File: config.mk
export PLATFORM = asap7
export DESIGN_NAME = vga_timing_gen_flat
export DESIGN_NICKNAME = d
export VERILOG_FILES = /design/src/rtl/vga_timing_gen_if.sv /design/src/rtl/vga_timing_gen.sv /design/src/flat_wrapper.sv
export SDC_FILE = /design/constraint.sdc
export NUM_CORES = 1
export LEC_CHECK = 0
export BUFFER_PORTS_ARGS = -buffer_cell BUFx2_ASAP7_75t_R
export CORE_MARGIN = 2
export CORE_UTILIZATION = 50
export CORNER = TC
export DETAILED_ROUTE_END_ITERATION = 6
export HOLD_SLACK_MARGIN = 8.0
export PLACE_DENSITY = 0.72
export SYNTH_ARGS = -nofsm -noshare
export SYNTH_HDL_FRONTEND = slang
export SYNTH_SLANG_ARGS = --single-unit
File: constraint.sdc
# times in ps, capacitances in fF
create_clock -name clk -period 425 [get_ports clk]
set_input_delay 42.5 -clock clk [delete_from_list [all_inputs] [get_ports clk]]
set_output_delay 42.5 -clock clk [all_outputs]
set_load 5 [all_outputs]
File: src/rtl/vga_timing_gen_if.sv
// rtl/vga_timing_gen_if.sv - drawer/monitor signal bundle for vga_timing_gen (test_mode exists only with VGA_TEST_PATTERN_EN)
interface vga_timing_gen_if;
  logic [3:0]  red_in;
  logic [3:0]  green_in;
  logic [3:0]  blue_in;
`ifdef VGA_TEST_PATTERN_EN
  logic        test_mode;
`endif
  logic [31:0] col;
  logic [31:0] row;
  logic        video_on;
  logic        pix_en;
  logic        frame_start;
  logic        vblank;
  logic        hsync;
  logic        vsync;
  logic [3:0]  red;
  logic [3:0]  green;
  logic [3:0]  blue;

  modport master (
    input  red_in, green_in, blue_in,
`ifdef VGA_TEST_PATTERN_EN
    input  test_mode,
`endif
    output col, row, video_on, pix_en, frame_start, vblank,
    output hsync, vsync, red, green, blue
  );

  modport slave (
    output red_in, green_in, blue_in,
`ifdef VGA_TEST_PATTERN_EN
    output test_mode,
`endif
    input  col, row, video_on, pix_en, frame_start, vblank,
    input  hsync, vsync, red, green, blue
  );
endinterface

File: src/rtl/vga_timing_gen.sv
// rtl/vga_timing_gen.sv - 640x480@60 VGA timing with registered colour/sync; optional colour bars via VGA_TEST_PATTERN_EN
module vga_timing_gen #(
  parameter int unsigned CLK_DIV  = 2,
  parameter int unsigned H_ACTIVE = 640,
  parameter int unsigned H_FP     = 16,
  parameter int unsigned H_SYNC   = 96,
  parameter int unsigned H_BP     = 48,
  parameter int unsigned V_ACTIVE = 480,
  parameter int unsigned V_FP     = 10,
  parameter int unsigned V_SYNC   = 2,
  parameter int unsigned V_BP     = 33,
  parameter bit          SYNC_POL = 1'b0
) (
  input  logic             clk,
  input  logic             reset_n,
  vga_timing_gen_if.master vga
);

  localparam int unsigned H_TOTAL  = H_ACTIVE + H_FP + H_SYNC + H_BP;
  localparam int unsigned V_TOTAL  = V_ACTIVE + V_FP + V_SYNC + V_BP;
  localparam int unsigned HS_START = H_ACTIVE + H_FP;
  localparam int unsigned HS_END   = HS_START + H_SYNC;
  localparam int unsigned VS_START = V_ACTIVE + V_FP;
  localparam int unsigned VS_END   = VS_START + V_SYNC;
`ifdef VGA_TEST_PATTERN_EN
  localparam int unsigned BAR_W    = H_ACTIVE / 8;
`endif

  logic [31:0] div_q;
  logic [31:0] h_q;
  logic [31:0] v_q;
  logic        run_q;
  logic        pix_en;
  logic        video_on;
  logic        hs_raw;
  logic        vs_raw;
  logic [3:0]  red_src;
  logic [3:0]  green_src;
  logic [3:0]  blue_src;
  logic [3:0]  red_q;
  logic [3:0]  green_q;
  logic [3:0]  blue_q;
  logic        hsync_q;
  logic        vsync_q;

  // Pixel-clock divider: counts 0..CLK_DIV-1, strobe on the last count
  always_ff @(posedge clk or negedge reset_n) begin
    if (!reset_n)                div_q <= '0;
    else if (div_q == CLK_DIV-1) div_q <= '0;
    else                         div_q <= div_q + 32'd1;
  end

  // Run flag keeps video_on low while in reset, even though h=v=0 there
  always_ff @(posedge clk or negedge reset_n) begin
    if (!reset_n) run_q <= 1'b0;
    else          run_q <= 1'b1;
  end

  // Raster counters advance once per pixel strobe, wrapping line then frame
  always_ff @(posedge clk or negedge reset_n) begin
    if (!reset_n) begin
      h_q <= '0;
      v_q <= '0;
    end else if (pix_en) begin
      if (h_q == H_TOTAL-1) begin
        h_q <= '0;
        if (v_q == V_TOTAL-1) v_q <= '0;
        else                  v_q <= v_q + 32'd1;
      end else begin
        h_q <= h_q + 32'd1;
      end
    end
  end

  // Position decode: strobe, visibility and raw sync windows
  always_comb begin
    pix_en   = (div_q == CLK_DIV-1);
    video_on = run_q && (h_q < H_ACTIVE) && (v_q < V_ACTIVE);
    hs_raw   = (h_q >= HS_START) && (h_q < HS_END);
    vs_raw   = (v_q >= VS_START) && (v_q < VS_END);
  end

  // Colour source: drawer inputs, or colour bars across the visible width
  always_comb begin
    red_src   = vga.red_in;
    green_src = vga.green_in;
    blue_src  = vga.blue_in;
`ifdef VGA_TEST_PATTERN_EN
    if (vga.test_mode) begin
      red_src   = {4{vga.col >= 4*BAR_W}};
      green_src = {4{(vga.col % (4*BAR_W)) >= 2*BAR_W}};
      blue_src  = {4{(vga.col % (2*BAR_W)) >= BAR_W}};
    end
`endif
  end

  // Output stage: colour and sync registered together so they leave aligned
  always_ff @(posedge clk or negedge reset_n) begin
    if (!reset_n) begin
      red_q   <= 4'h0;
      green_q <= 4'h0;
      blue_q  <= 4'h0;
      hsync_q <= ~SYNC_POL;
      vsync_q <= ~SYNC_POL;
    end else if (pix_en) begin
      red_q   <= video_on ? red_src   : 4'h0;
      green_q <= video_on ? green_src : 4'h0;
      blue_q  <= video_on ? blue_src  : 4'h0;
      hsync_q <= hs_raw ? SYNC_POL : ~SYNC_POL;
      vsync_q <= vs_raw ? SYNC_POL : ~SYNC_POL;
    end
  end

  assign vga.pix_en      = pix_en;
  assign vga.video_on    = video_on;
  assign vga.col         = video_on ? h_q : 32'd0;
  assign vga.row         = video_on ? v_q : 32'd0;
  assign vga.vblank      = (v_q >= V_ACTIVE);
  assign vga.frame_start = pix_en && (h_q == 32'd0) && (v_q == 32'd0);
  assign vga.hsync       = hsync_q;
  assign vga.vsync       = vsync_q;
  assign vga.red         = red_q;
  assign vga.green       = green_q;
  assign vga.blue        = blue_q;

endmodule
File: src/flat_wrapper.sv
// flat-port wrapper written by rule: the top's interface ports become plain ports
module vga_timing_gen_flat 
#(
  parameter int unsigned CLK_DIV  = 2,
  parameter int unsigned H_ACTIVE = 640,
  parameter int unsigned H_FP     = 16,
  parameter int unsigned H_SYNC   = 96,
  parameter int unsigned H_BP     = 48,
  parameter int unsigned V_ACTIVE = 480,
  parameter int unsigned V_FP     = 10,
  parameter int unsigned V_SYNC   = 2,
  parameter int unsigned V_BP     = 33,
  parameter bit          SYNC_POL = 1'b0
)
  (clk, reset_n, vga_red_in, vga_green_in, vga_blue_in, vga_col, vga_row, vga_video_on, vga_pix_en, vga_frame_start, vga_vblank, vga_hsync, vga_vsync, vga_red, vga_green, vga_blue);
  vga_timing_gen_if vga_i ();
  input  logic clk;
  input  logic reset_n;
  input wire logic [$bits(vga_i.red_in)-1:0] vga_red_in;
  input wire logic [$bits(vga_i.green_in)-1:0] vga_green_in;
  input wire logic [$bits(vga_i.blue_in)-1:0] vga_blue_in;
  output wire logic [$bits(vga_i.col)-1:0] vga_col;
  output wire logic [$bits(vga_i.row)-1:0] vga_row;
  output wire logic [$bits(vga_i.video_on)-1:0] vga_video_on;
  output wire logic [$bits(vga_i.pix_en)-1:0] vga_pix_en;
  output wire logic [$bits(vga_i.frame_start)-1:0] vga_frame_start;
  output wire logic [$bits(vga_i.vblank)-1:0] vga_vblank;
  output wire logic [$bits(vga_i.hsync)-1:0] vga_hsync;
  output wire logic [$bits(vga_i.vsync)-1:0] vga_vsync;
  output wire logic [$bits(vga_i.red)-1:0] vga_red;
  output wire logic [$bits(vga_i.green)-1:0] vga_green;
  output wire logic [$bits(vga_i.blue)-1:0] vga_blue;
  assign vga_i.red_in = vga_red_in;
  assign vga_i.green_in = vga_green_in;
  assign vga_i.blue_in = vga_blue_in;
  assign vga_col = vga_i.col;
  assign vga_row = vga_i.row;
  assign vga_video_on = vga_i.video_on;
  assign vga_pix_en = vga_i.pix_en;
  assign vga_frame_start = vga_i.frame_start;
  assign vga_vblank = vga_i.vblank;
  assign vga_hsync = vga_i.hsync;
  assign vga_vsync = vga_i.vsync;
  assign vga_red = vga_i.red;
  assign vga_green = vga_i.green;
  assign vga_blue = vga_i.blue;
  vga_timing_gen #(.CLK_DIV(CLK_DIV), .H_ACTIVE(H_ACTIVE), .H_FP(H_FP), .H_SYNC(H_SYNC), .H_BP(H_BP), .V_ACTIVE(V_ACTIVE), .V_FP(V_FP), .V_SYNC(V_SYNC), .V_BP(V_BP), .SYNC_POL(SYNC_POL)) u_core (.clk(clk), .reset_n(reset_n), .vga(vga_i));
endmodule
==> results of run 1 <==
-- path summary, 6_finish.rpt --
| path | to | cells past startpoint |
|---|---|---|
| setup / recovery | vga_row[5] | 8 |
| hold / removal | u_core.vga.red[1] | 4 |
| setup reg to reg | u_core.div_q[31] | 6 |
| hold reg to reg | u_core.vga.red[1] | 1 |
| max in group asynchronous | u_core.v_q[23] | 4 |
| min in group asynchronous | u_core.v_q[8] | 3 |
-- metal layers --
metal	wire length (um)	track usage, %	part of all wire, %
M4	146	2.26	8.6
M3	889	14.8	52
M5	39	1.46	2.3
M7	0	0	0
M2	624	15.2	37
M6	0	0	0
-- power by group through the flow --
stage	registers, mW	logic (mW)	clock network, mW
after floorplan	0.184	0.0374	0
after global placement	0.184	0.0419	0
after detailed placement	0.184	0.0421	0
after CTS	0.178	0.0472	0.169
after global routing	0.178	0.0527	0.178
final	0.178	0.0497	0.166
-- logic make-up after synthesis --
group           share of synthesized area [%]
compound gates                           4.17
xor+xnor                                 14.9
buf+inv                                  8.15
flops                                    47.7
other cells                            0.0992
simple gates                             25.0
-- area by class of cell --
class / instances / area [um2]
Clock buffer: 10 / 1.12
Sequential cell: 111 / 42.1
Tap cell: 96 / 2.80
Clock inverter: 6 / 1.04
Inverter: 55 / 2.43
Fill cell: 834 / 63.3
Tie cell: 157 / 6.87
Timing Repair Buffer: 124 / 11.2
Multi-Input combinational cell: 337 / 39.9
-- state kept, by name, indices dropped and copies added (netlist names), 4 cells and up --
name / cells
u_core.div_q: 32
u_core.h_q: 32
u_core.v_q: 32
u_core.vga.blue: 4
u_core.vga.green: 4
u_core.vga.red: 4
-- cells in the mapped netlist, types with 8 or more instances --
master,instances
AND2x2_ASAP7_75t_R,16
AND3x1_ASAP7_75t_R,34
AND4x1_ASAP7_75t_R,31
AND5x1_ASAP7_75t_R,23
BUFx2_ASAP7_75t_R,62
DFFASRHQNx1_ASAP7_75t_R,111
INVx1_ASAP7_75t_R,55
NAND2x1_ASAP7_75t_R,15
NOR2x1_ASAP7_75t_R,38
OAI21x1_ASAP7_75t_R,9
OAI22x1_ASAP7_75t_R,12
OR2x2_ASAP7_75t_R,11
OR3x1_ASAP7_75t_R,25
OR4x1_ASAP7_75t_R,18
OR5x1_ASAP7_75t_R,8
XNOR2x2_ASAP7_75t_R,45
XOR2x2_ASAP7_75t_R,37
-- per-stage QoR --
step	utilization [%]	setup TNS (ps)	std cells	hold slack (ps)	cell area, um2
floorplan	-	0	725	15.8	95.0
detailed placement	57.9	0	829	57.3	98.9
global placement	57.9	0	829	56.9	98.9
CTS	62.1	-331	892	8.04	106
global route	62.9	-458	896	8.13	107
finish	62.9	-189	896	10.8	107
-- worst max-delay path: stages (launching register included) --
cell	delay (ps)
DFFASRHQNx1_ASAP7_75t_R	68
AND4x1_ASAP7_75t_R	33
AND5x1_ASAP7_75t_R	47
AND3x4_ASAP7_75t_R	31
NAND3x1_ASAP7_75t_R	14
OR4x1_ASAP7_75t_R	55
BUFx10_ASAP7_75t_R	36
NOR2x1_ASAP7_75t_R	13
BUFx3_ASAP7_75t_R	25
-- repair_timing --
| action | in CTS | in global routing |
|---|---|---|
| setup buffers | 21 | 3 |
| endpoints found under the hold margin | 29 | 2 |
| cloned | 2 | 0 |
| hold buffers | 24 | 1 |
| pin swaps | 3 | 3 |
| endpoints found under the setup margin | 22 | 20 |
| gates resized for setup | 34 | 34 |
==> load_flow_metrics.sql, run 1 <==
INSERT INTO impl_metrics (metric_group, metric, value, unit) VALUES
('run_status', 'result_of_the_run', 'finished, violations left', ''),
('run_status', 'violations_in_the_final_reports', 'negative setup slack', ''),
('placement', 'gp_congestion', '0.547', ''),
('sta', 'timing.final.setup_violations', '20', ''),
('yosys', 'ys_seq_area_share', '47.7', '%'),
('setup_path', 'required_worst_endpoint', '383', 'ps'),
('sta', 'finalWorstSetupSlack', '-15.5', 'ps'),
('power_and_ir_drop', 'cell_leakage_power', '88.1', 'nW'),
('detailed_routing', 'detailedRoute.firstIterationViolations', '157', ''),
('detailed_routing', 'post_drt_via_cell_ratio', '6.51', ''),
('setup_path', 'crit_path_max_fanout', '8', ''),
('clock_network', 'cts_buffers', '9', ''),
('sta', 'achievable_frequency', '2.27', 'GHz'),
('die', 'core_region_area', '171', 'um2'),
('worst_hold_path', 'min_from', 'vga_red_in[1]', ''),
('power_and_ir_drop', 'p_seq_share', '45.2', '%'),
('final_layout', 'mostFrequentLayoutCells', 'TIEHIx1_ASAP7_75t_R, DFFASRHQNx1_ASAP7_75t_R, INVx1_ASAP7_75t_R, BUFx3_ASAP7_75t_R, BUFx2_ASAP7_75t_R', ''),
('worst_hold_path', 'min_path_type', 'in -> reg', ''),
('setup_path', 'timing.critical_path.from', 'u_core.v_q[22]', ''),
('global_route', 'grt_pass1_vias', '5600', ''),
('clock_network', 'ctsRootBufferMaster', 'BUFx4_ASAP7_75t_R', ''),
('power_and_ir_drop', 'netSwitchingPower', '0.148', 'mW'),
('power_and_ir_drop', 'vdd_ir_drop_max', '0.00176', 'V'),
('die', 'design.portCount', '96', ''),
('setup_path', 'worstSetupPathType', 'reg -> out', ''),
('power_and_ir_drop', 'total_power', '0.393', 'mW'),
('yosys', 'post_synth_top_area_share', '47.7', '%'),
('yosys', 'synth_async_sr_flop_share', '100', '%'),
('yosys', 'postSynthRegisterBits', '111', ''),
('detailed_routing', 'ant_nets', '0', ''),
('detailed_routing', 'detail_route.drc_violations', '0', ''),
('die', 'die-height', '17.3', 'um'),
('clock_network', 'cts-htree-levels', '3', ''),
('yosys', 'post_synth.cell_area_avg', '0.155', 'um2'),
('power_and_ir_drop', 'combPwrFrac', '12.6', '%'),
('yosys', 'synthesis_warning_total', '1', ''),
('global_route', 'grt_start_max_net_pins', '63', ''),
('global_route', 'groute.usage.overall', '6.94', '%'),
('yosys', 'synthDistinctLibCells', '26', ''),
('placement', 'pre_cts_slack', '35.4', 'ps'),
('sta', 'fin_worst_skew', '6.85', 'ps'),
('clock_network', 'clkLatencyLatePin', '70', 'ps'),
('die', 'core.rowCount', '48', ''),
('setup_path', 'worstSetupEndpointType', 'output pin', ''),
('global_route', 'grt_pass1_wl', '2790', 'um'),
('final_layout', 'final_common_cell', 'TIEHIx1_ASAP7_75t_R', ''),
('clock_network', 'tritoncts', 'built', ''),
('detailed_routing', 'route.final.wire_length', '1700', 'um'),
('placement', 'count_of_buffers_from_port_buffering', '50', ''),
('detailed_routing', 'wire_per_inst', '1.90', 'um'),
('yosys', 'syn-instance-count', '570', ''),
('die', 'initial_core_util', '51.6', '%'),
('power_and_ir_drop', 'netSwitchingFraction', '37.7', '%'),
('final_layout', 'nNetsFinal', '809', ''),
('sta', 'final_period_minus_worst_setup_slack', '440', 'ps'),
('sta', 'unrepaired_setup_endpoints_after_global_routing', 'true', ''),
('setup_path', 'crit_path_start_kind', 'flip-flop', ''),
('die', 'dieArea', '299', 'um2'),
('sta', 'worst_slew_pin_slew', '224', 'ps'),
('global_route', 'grt.overflow.total', '0', ''),
('clock_network', 'ctsLongestPathBuffers', '2', ''),
('yosys', 'synth.top_cells.by_area', 'DFFASRHQNx1_ASAP7_75t_R, XNOR2x2_ASAP7_75t_R, XOR2x2_ASAP7_75t_R, BUFx2_ASAP7_75t_R, NOR2x1_ASAP7_75t_R', ''),
('power_and_ir_drop', 'power_per_cell_area', '3660', 'mW/mm2'),
('yosys', 'synth_ff_type', 'DFFASRHQNx1_ASAP7_75t_R', ''),
('clock_network', 'numClockSinks', '111', ''),
('run', 'maxCapViolCount', '0', ''),
('clock_network', 'worst_setup_hold_path_clk_slew', '32', 'ps'),
('yosys', 'post_synthesis_instance_area', '88.2', 'um2'),
('die', 'die_x', '17.3', 'um'),
('setup_path', 'cp_data_arrival_time', '398', 'ps'),
('power_and_ir_drop', 'power.internal', '0.245', 'mW');
Power figures use the tool's default switching activity.
==> inputs of run 2 (changes only) <==
--- a/config.mk
+++ b/config.mk
@@ -6,6 +6,7 @@
 export NUM_CORES = 1
 export LEC_CHECK = 0
 export BUFFER_PORTS_ARGS = -buffer_cell BUFx2_ASAP7_75t_R
+export CORE_ASPECT_RATIO = 1.1
 export CORE_MARGIN = 2
 export CORE_UTILIZATION = 50
 export CORNER = TC
==> constraint.sdc (replaced) <==
# times in ps, capacitances in fF
create_clock -name clk -period 432 [get_ports clk]
set_input_delay 43.2 -clock clk [delete_from_list [all_inputs] [get_ports clk]]
set_output_delay 43.2 -clock clk [all_outputs]
set_load 5 [all_outputs]
==> run 2 against run 1 <==
The run still ends with negative setup slack unresolved. Clock power is 4% higher. Wire length rose by 0.35%. Die area is essentially flat. Power rose by 1.1%. Sequential share of layout area decreased by 0.24 points. Largest cell class unchanged.
==> load_flow_metrics.sql, run 2 (synthesis results as in run 1) <==
INSERT INTO impl_metrics (metric_group, metric, value, unit) VALUES
('global_route', 'grt.overflow.total', '0', ''),
('placement', 'count_of_buffers_from_port_buffering', '50', ''),
('final_layout', 'final_common_cell', 'TIEHIx1_ASAP7_75t_R', ''),
('power_and_ir_drop', 'vdd_ir_drop_max', '0.00188', 'V'),
('sta', 'drv_slew', '0', ''),
('global_route', 'grt.m4_usage', '1.57', '%'),
('final_layout', 'synthToLayoutAreaGrowth', '22.6', '%'),
('final_layout', 'area_of_combinational_cells_with_multiple_inputs', '40.4', 'um2'),
('die', 'initial_core_util', '51.9', '%'),
('sta', 'timing.final.setup_violations', '18', ''),
('clock_network', 'ctsLongestPathBuffers', '2', ''),
('final_layout', 'final_util', '63.6', '%'),
('sta', 'finalWorstSetupSlack', '-9.67', 'ps'),
('detailed_routing', 'route.final.wire_length', '1710', 'um'),
('placement', 'detailedPlacementHpwl', '1200', 'um'),
('run', 'maxCapViolCount', '0', ''),
('global_route', 'grt-busiest-layer', 'M3', ''),
('sta', 'max-slew-margin-rel', '35.6', '%'),
('sta', 'worst_slew_pin_slew', '206', 'ps'),
('setup_path', 'crit_path_max_fanout', '8', ''),
('power_and_ir_drop', 'total_power', '0.398', 'mW'),
('power_and_ir_drop', 'power_per_cell_area', '3680', 'mW/mm2'),
('sta', 'min_period_over_period', '102', '%'),
('final_layout', 'reg_top3', 'u_core.div_q: 32 flops, u_core.h_q: 32 flops, u_core.v_q: 32 flops', ''),
('detailed_routing', 'detail_route.drc_violations', '0', ''),
('global_route', 'grt_pass1_vias', '5444', ''),
('clock_network', 'cts_buffers', '9', ''),
('clock_network', 'cts-htree-levels', '3', ''),
('clock_network', 'worst_setup_hold_path_clk_slew', '32', 'ps'),
('run_status', 'violations_in_the_final_reports', 'negative setup slack', ''),
('clock_network', 'numClockSinks', '111', ''),
('die', 'core_region_area', '170', 'um2'),
('global_route', 'groute.usage.overall', '6.72', '%'),
('setup_path', 'timing.reg2reg.setup_slack', '52', 'ps'),
('placement', 'gp_congestion', '0.550', ''),
('run_status', 'result_of_the_run', 'finished, violations left', ''),
('power_and_ir_drop', 'cell_leakage_power', '90.1', 'nW'),
('die', 'design.portCount', '96', ''),
('setup_path', 'required_worst_endpoint', '389', 'ps'),
('final_layout', 'mostFrequentLayoutCells', 'TIEHIx1_ASAP7_75t_R, DFFASRHQNx1_ASAP7_75t_R, INVx1_ASAP7_75t_R, BUFx2_ASAP7_75t_R', ''),
('setup_path', 'crit_path_start_kind', 'flip-flop', ''),
('sta', 'final_period_minus_worst_setup_slack', '442', 'ps'),
('setup_path', 'worstSetupPathType', 'reg -> out', ''),
('worst_hold_path', 'min_path_type', 'in -> reg', ''),
('global_route', 'globalRoutem2Util', '14.2', '%'),
('sta', 'finalHoldViolations', '0', ''),
('clock_network', 'tritoncts', 'built', ''),
('placement', 'post-place-cells', '826', ''),
('setup_path', 'crit_reg_reg_endpoint', 'u_core.div_q[31]', ''),
('detailed_routing', 'wire_per_inst', '1.90', 'um'),
('final_layout', 'sequential_cell_area', '42.1', 'um2'),
('detailed_routing', 'drt_first_pass_iters', '4', ''),
('global_route', 'grt_start_max_net_pins', '60', ''),
('final_layout', 'finish.cell_count_without_fillers', '898', ''),
('setup_path', 'rr_worst_depth', '6', ''),
('global_route', 'grt_pass1_wl', '2690', 'um'),
('final_layout', 'final_layout_size_suffix_gt1_share', '34.0', '%'),
('detailed_routing', 'post_drt_via_cell_ratio', '6.55', ''),
('global_route', 'grt_use_m3', '14.7', '%'),
('detailed_routing', 'detailedRoute.firstIterationViolations', '137', ''),
('detailed_routing', 'ant_nets', '0', ''),
('die', 'die_x', '16.7', 'um'),
('sta', 'achievable_frequency', '2.26', 'GHz'),
('setup_path', 'rr_startpoint', 'u_core.div_q[0]', ''),
('final_layout', 'final.fill_count', '821', ''),
('die', 'dieArea', '299', 'um2'),
('die', 'core.rowCount', '50', ''),
('worst_hold_path', 'whs_path_depth', '4', ''),
('final_layout', 'nNetsFinal', '807', ''),
('worst_hold_path', 'min_from', 'vga_green_in[3]', ''),
('detailed_routing', 'dr_total_vias', '5878', ''),
('clock_network', 'ctsRootBufferMaster', 'BUFx4_ASAP7_75t_R', ''),
('worst_hold_path', 'hold_path_end', 'u_core.vga.green[3]', ''),
('sta', 'unrepaired_setup_endpoints_after_global_routing', 'true', ''),
('sta', 'fin_worst_skew', '5.77', 'ps'),
('setup_path', 'cp_data_arrival_time', '398', 'ps'),
('die', 'die-height', '17.9', 'um'),
('final_layout', 'diodes', '0', ''),
('clock_network', 'clkLatencyLatePin', '69', 'ps'),
('setup_path', 'worstSetupEndpointType', 'output pin', '');
==> run 2: routing by layer <==
metal  wire length [um]  share of wire (%)  vias up
M1                    -                  -     2180
M2                  628                 37     3373
M3                  907                 53      268
M4                  121                7.1       57
M5                   46                2.7        0
M6                    0                  0        0
M7                    0                  0        -
==> run 2: final cells by class <==
type,count,area share (%)
sequential,111,38.9
multi-input combinational,337,37.4
timing repair buffer,122,10.6
tie,157,6.35
tap,100,2.70
inverter,55,2.25
clock buffer,12,1.39
clock inverter,4,0.391
==> run 2: worst max-delay path by stage <==
stage | cells past startpoint | startpoint | end | slack, ps
floorplan | 8 | u_core.div_q[0] | u_core.div_q[31] | 36
global placement | 8 | u_core.h_q[21] | vga_col[5] | 45
detailed placement | 8 | u_core.h_q[21] | vga_row[2] | 38
CTS | 8 | u_core.h_q[30] | vga_row[1] | -10
global route | 8 | u_core.v_q[13] | vga_row[0] | -19
finish | 8 | u_core.v_q[13] | vga_row[1] | -10
==> run 2: critical path: stages, from the launching register on <==
cell                     delay [ps]
DFFASRHQNx1_ASAP7_75t_R          74
AND4x1_ASAP7_75t_R               36
AND5x1_ASAP7_75t_R               42
AND3x4_ASAP7_75t_R               33
NAND3x2_ASAP7_75t_R              12
OR4x1_ASAP7_75t_R                53
BUFx10_ASAP7_75t_R               39
NOR2x2_ASAP7_75t_R               14
BUFx6f_ASAP7_75t_R               21
==> run 2: power breakdown <==
part	switching, mW	internal, mW
registers	0.00140	0.174
logic	0.0383	0.0109
clock network	0.103	0.0709
total	0.142	0.255
==> run 2: timing repair <==
action,4_1_cts,5_1_grt
cloned,2,0
pin swaps,5,8
setup buffers,15,14
setup endpoints to repair,22,22
gates resized for setup,41,48
hold buffers,23,2
endpoints found under the hold margin,29,3
==> run 2: per-stage QoR <==
stage          hold WS (ps)  TNS [ps]  instance area [um2]  setup WS, ps
3_3_place_gp           56.5         0                 98.5          44.5
3_5_place_dp           56.9         0                 98.5          37.9
2_1_floorplan          16.5         0                 95.0          35.7
4_1_cts                8.19      -115                  105         -10.1
6_report               12.2     -93.5                  108         -9.67
5_1_grt                9.16      -293                  108         -19.1
==> inputs of run 3 (changes only) <==
--- a/config.mk
+++ b/config.mk
@@ -13,6 +13,7 @@
 export DETAILED_ROUTE_END_ITERATION = 6
 export HOLD_SLACK_MARGIN = 8.0
 export PLACE_DENSITY = 0.72
+export SETUP_SLACK_MARGIN = 5.0
 export SYNTH_ARGS = -nofsm -noshare
 export SYNTH_HDL_FRONTEND = slang
 export SYNTH_SLANG_ARGS = --single-unit
==> run 3 against run 2 <==
The flow still finishes with violations (negative setup slack). Register-to-register slack about the same. Count of clock-buffer cells in the layout did not move. Wire length barely moved. Sequential share of layout area grew 0.16 points. Setup slack lost 0.17 ps. Maximum frequency about the same. Global-route usage barely moved. Via count decreased by 0.32%. Hold slack worse by 0.11 ps. Non-clock buffer count down 5. Power hardly changed. Critical path type unchanged.
==> load_flow_metrics.sql, run 3 (synthesis results as in run 1) <==
INSERT INTO impl_metrics (metric_group, metric, value, unit) VALUES
('final_layout', 'final_layout_size_suffix_gt1_share', '33.5', '%'),
('power_and_ir_drop', 'vdd_ir_drop_max', '0.00187', 'V'),
('final_layout', 'reg_top3', 'u_core.div_q: 32 flops, u_core.h_q: 32 flops, u_core.v_q: 32 flops', ''),
('global_route', 'grt_pass1_wl', '2700', 'um'),
('die', 'core.rowCount', '50', ''),
('setup_path', 'crit_path_start_kind', 'flip-flop', ''),
('die', 'die-height', '17.9', 'um'),
('sta', 'finalHoldViolations', '0', ''),
('die', 'dieArea', '299', 'um2'),
('run_status', 'violations_in_the_final_reports', 'negative setup slack', ''),
('global_route', 'grt.overflow.total', '0', ''),
('setup_path', 'cpPeakStageDelay', '74', 'ps'),
('clock_network', 'ctsRootBufferMaster', 'BUFx4_ASAP7_75t_R', ''),
('die', 'initial_core_util', '51.9', '%'),
('setup_path', 'crit_path_max_fanout', '8', ''),
('sta', 'drv_slew', '0', ''),
('sta', 'min_period_over_period', '102', '%'),
('sta', 'unrepaired_setup_endpoints_after_global_routing', 'true', ''),
('detailed_routing', 'm2Wirelength', '618', 'um'),
('setup_path', 'critPathSlowestCell', 'DFFASRHQNx1_ASAP7_75t_R', ''),
('final_layout', 'diodes', '0', ''),
('clock_network', 'worst_setup_hold_path_clk_slew', '32', 'ps'),
('placement', 'gp_congestion', '0.550', ''),
('placement', 'pre_cts_slack', '37.9', 'ps'),
('placement', 'post_dp_cell_area', '98.5', 'um2'),
('placement', 'detailedPlacementHpwl', '1200', 'um'),
('final_layout', 'final.fill_count', '824', ''),
('global_route', 'grt_start_max_net_pins', '60', ''),
('sta', 'worst_slew_pin_slew', '204', 'ps'),
('die', 'core_region_area', '170', 'um2'),
('sta', 'finalWorstSetupSlack', '-9.84', 'ps'),
('detailed_routing', 'detail_route.drc_violations', '0', ''),
('sta', 'timing.final.setup_violations', '17', ''),
('run_status', 'result_of_the_run', 'finished, violations left', ''),
('power_and_ir_drop', 'power_per_cell_area', '3700', 'mW/mm2'),
('global_route', 'grt_pass1_vias', '5472', ''),
('setup_path', 'cp_data_arrival_time', '399', 'ps'),
('setup_path', 'required_worst_endpoint', '389', 'ps'),
('final_layout', 'nNetsFinal', '802', ''),
('final_layout', 'final_common_cell', 'TIEHIx1_ASAP7_75t_R', ''),
('worst_hold_path', 'min_path_type', 'in -> reg', ''),
('setup_path', 'worstSetupEndpointType', 'output pin', ''),
('setup_path', 'timing.reg2reg.setup_slack', '53', 'ps'),
('final_layout', 'design_area', '108', 'um2'),
('clock_network', 'cts_buffers', '9', ''),
('detailed_routing', 'ant_nets', '0', ''),
('power_and_ir_drop', 'total_power', '0.398', 'mW'),
('sta', 'fin_worst_skew', '5.50', 'ps'),
('detailed_routing', 'dr_total_vias', '5859', ''),
('detailed_routing', 'wire_per_inst', '1.91', 'um'),
('clock_network', 'numClockSinks', '111', ''),
('die', 'die_x', '16.7', 'um'),
('detailed_routing', 'detailedRoute.firstIterationViolations', '155', ''),
('final_layout', 'synthToLayoutAreaGrowth', '22.0', '%'),
('detailed_routing', 'wl_m4', '133', 'um'),
('sta', 'max-slew-margin-rel', '36.1', '%'),
('placement', 'count_of_buffers_from_port_buffering', '50', ''),
('detailed_routing', 'route.final.wire_length', '1710', 'um'),
('run', 'maxCapViolCount', '0', ''),
('final_layout', 'mostFrequentLayoutCells', 'TIEHIx1_ASAP7_75t_R, DFFASRHQNx1_ASAP7_75t_R, INVx1_ASAP7_75t_R, BUFx2_ASAP7_75t_R', ''),
('clock_network', 'ctsLongestPathBuffers', '2', ''),
('die', 'design.portCount', '96', ''),
('clock_network', 'cts-htree-levels', '3', ''),
('setup_path', 'worstPathCellList', 'AND4x1 > AND5x1 > AND3x4 > NAND3x2 > OR4x1 > BUFx10 > NOR2x2 > BUFx6f', ''),
('clock_network', 'clkLatencyLatePin', '69', 'ps'),
('global_route', 'groute.usage.overall', '6.76', '%'),
('detailed_routing', 'dr_wl_m3', '906', 'um'),
('detailed_routing', 'post_drt_via_cell_ratio', '6.56', ''),
('setup_path', 'worstSetupPathType', 'reg -> out', ''),
('clock_network', 'tritoncts', 'built', ''),
('sta', 'achievable_frequency', '2.26', 'GHz'),
('sta', 'final_period_minus_worst_setup_slack', '442', 'ps'),
('power_and_ir_drop', 'cell_leakage_power', '89.0', 'nW'),
('detailed_routing', 'drt_first_pass_iters', '4', '');
-- run 3: cell types whose count changed in the layout (fill, tap and decap cells not counted) --
cell and change:
BUFx3_ASAP7_75t_R -6, BUFx2_ASAP7_75t_R +1
-- run 3: path summary, 6_finish.rpt --
path / startpoint / end / cells past startpoint
min in group asynchronous: reset_n / u_core.vga.blue[2] / 3
min reg2reg: u_core.vga.green[3] / u_core.vga.green[3] / 1
max reg2reg: u_core.div_q[0] / u_core.div_q[31] / 6
min: vga_green_in[3] / u_core.vga.green[3] / 4
max in group asynchronous: reset_n / u_core.div_q[25] / 4
max: u_core.v_q[13] / vga_row[0] / 8
-- run 3: metrics by stage --
stage	hold slack (ps)	util (%)	TNS (ps)	cells
2_1_floorplan	16.5	-	0	725
3_3_place_gp	56.5	58.0	0	826
3_5_place_dp	56.9	58.0	0	826
4_1_cts	8.19	62.0	-115	887
5_1_grt	9.18	63.4	-292	893
6_report	12.0	63.4	-96.2	893
-- run 3: timing repair --
action                                  CTS  global route
gates resized for setup                  41            47
hold buffers                             23             2
setup buffers                            20             4
cloned                                    2             0
pin swaps                                 6             7
endpoints found under the hold margin    29             3
endpoints found under the setup margin   22            21
-- run 3: metal layers --
metal,vias up,part of all wire [%],track usage [%]
M5,0,2.8,1.92
M3,306,53,14.8
M1,2170,-,-
M6,0,0,0
M4,57,7.8,1.57
M7,-,0,0
M2,3326,36,14.4
-- run 3: cell type report --
cell class | instances | area, um2 | area share [%]
Timing Repair Buffer | 117 | 11.0 | 10.2
Tap cell | 100 | 2.92 | 2.71
Multi-Input combinational cell | 337 | 40.4 | 37.6
Clock inverter | 4 | 0.423 | 0.393
Tie cell | 157 | 6.87 | 6.38
Sequential cell | 111 | 42.1 | 39.1
Clock buffer | 12 | 1.50 | 1.40
Inverter | 55 | 2.43 | 2.26
-- run 3: worst max-delay path: cells and delay by family, from the launching register on --
| kind | cells | cell delay [ps] |
|---|---|---|
| buffers and inverters | 2 | 61 |
| and+or+nand+nor | 6 | 189 |
| DFF | 1 | 74 |
-- run 3: report_power, final --
group	internal (mW)	switching [mW]
clock network	0.0709	0.103
logic	0.0109	0.0382
registers	0.174	0.00140
total	0.255	0.142
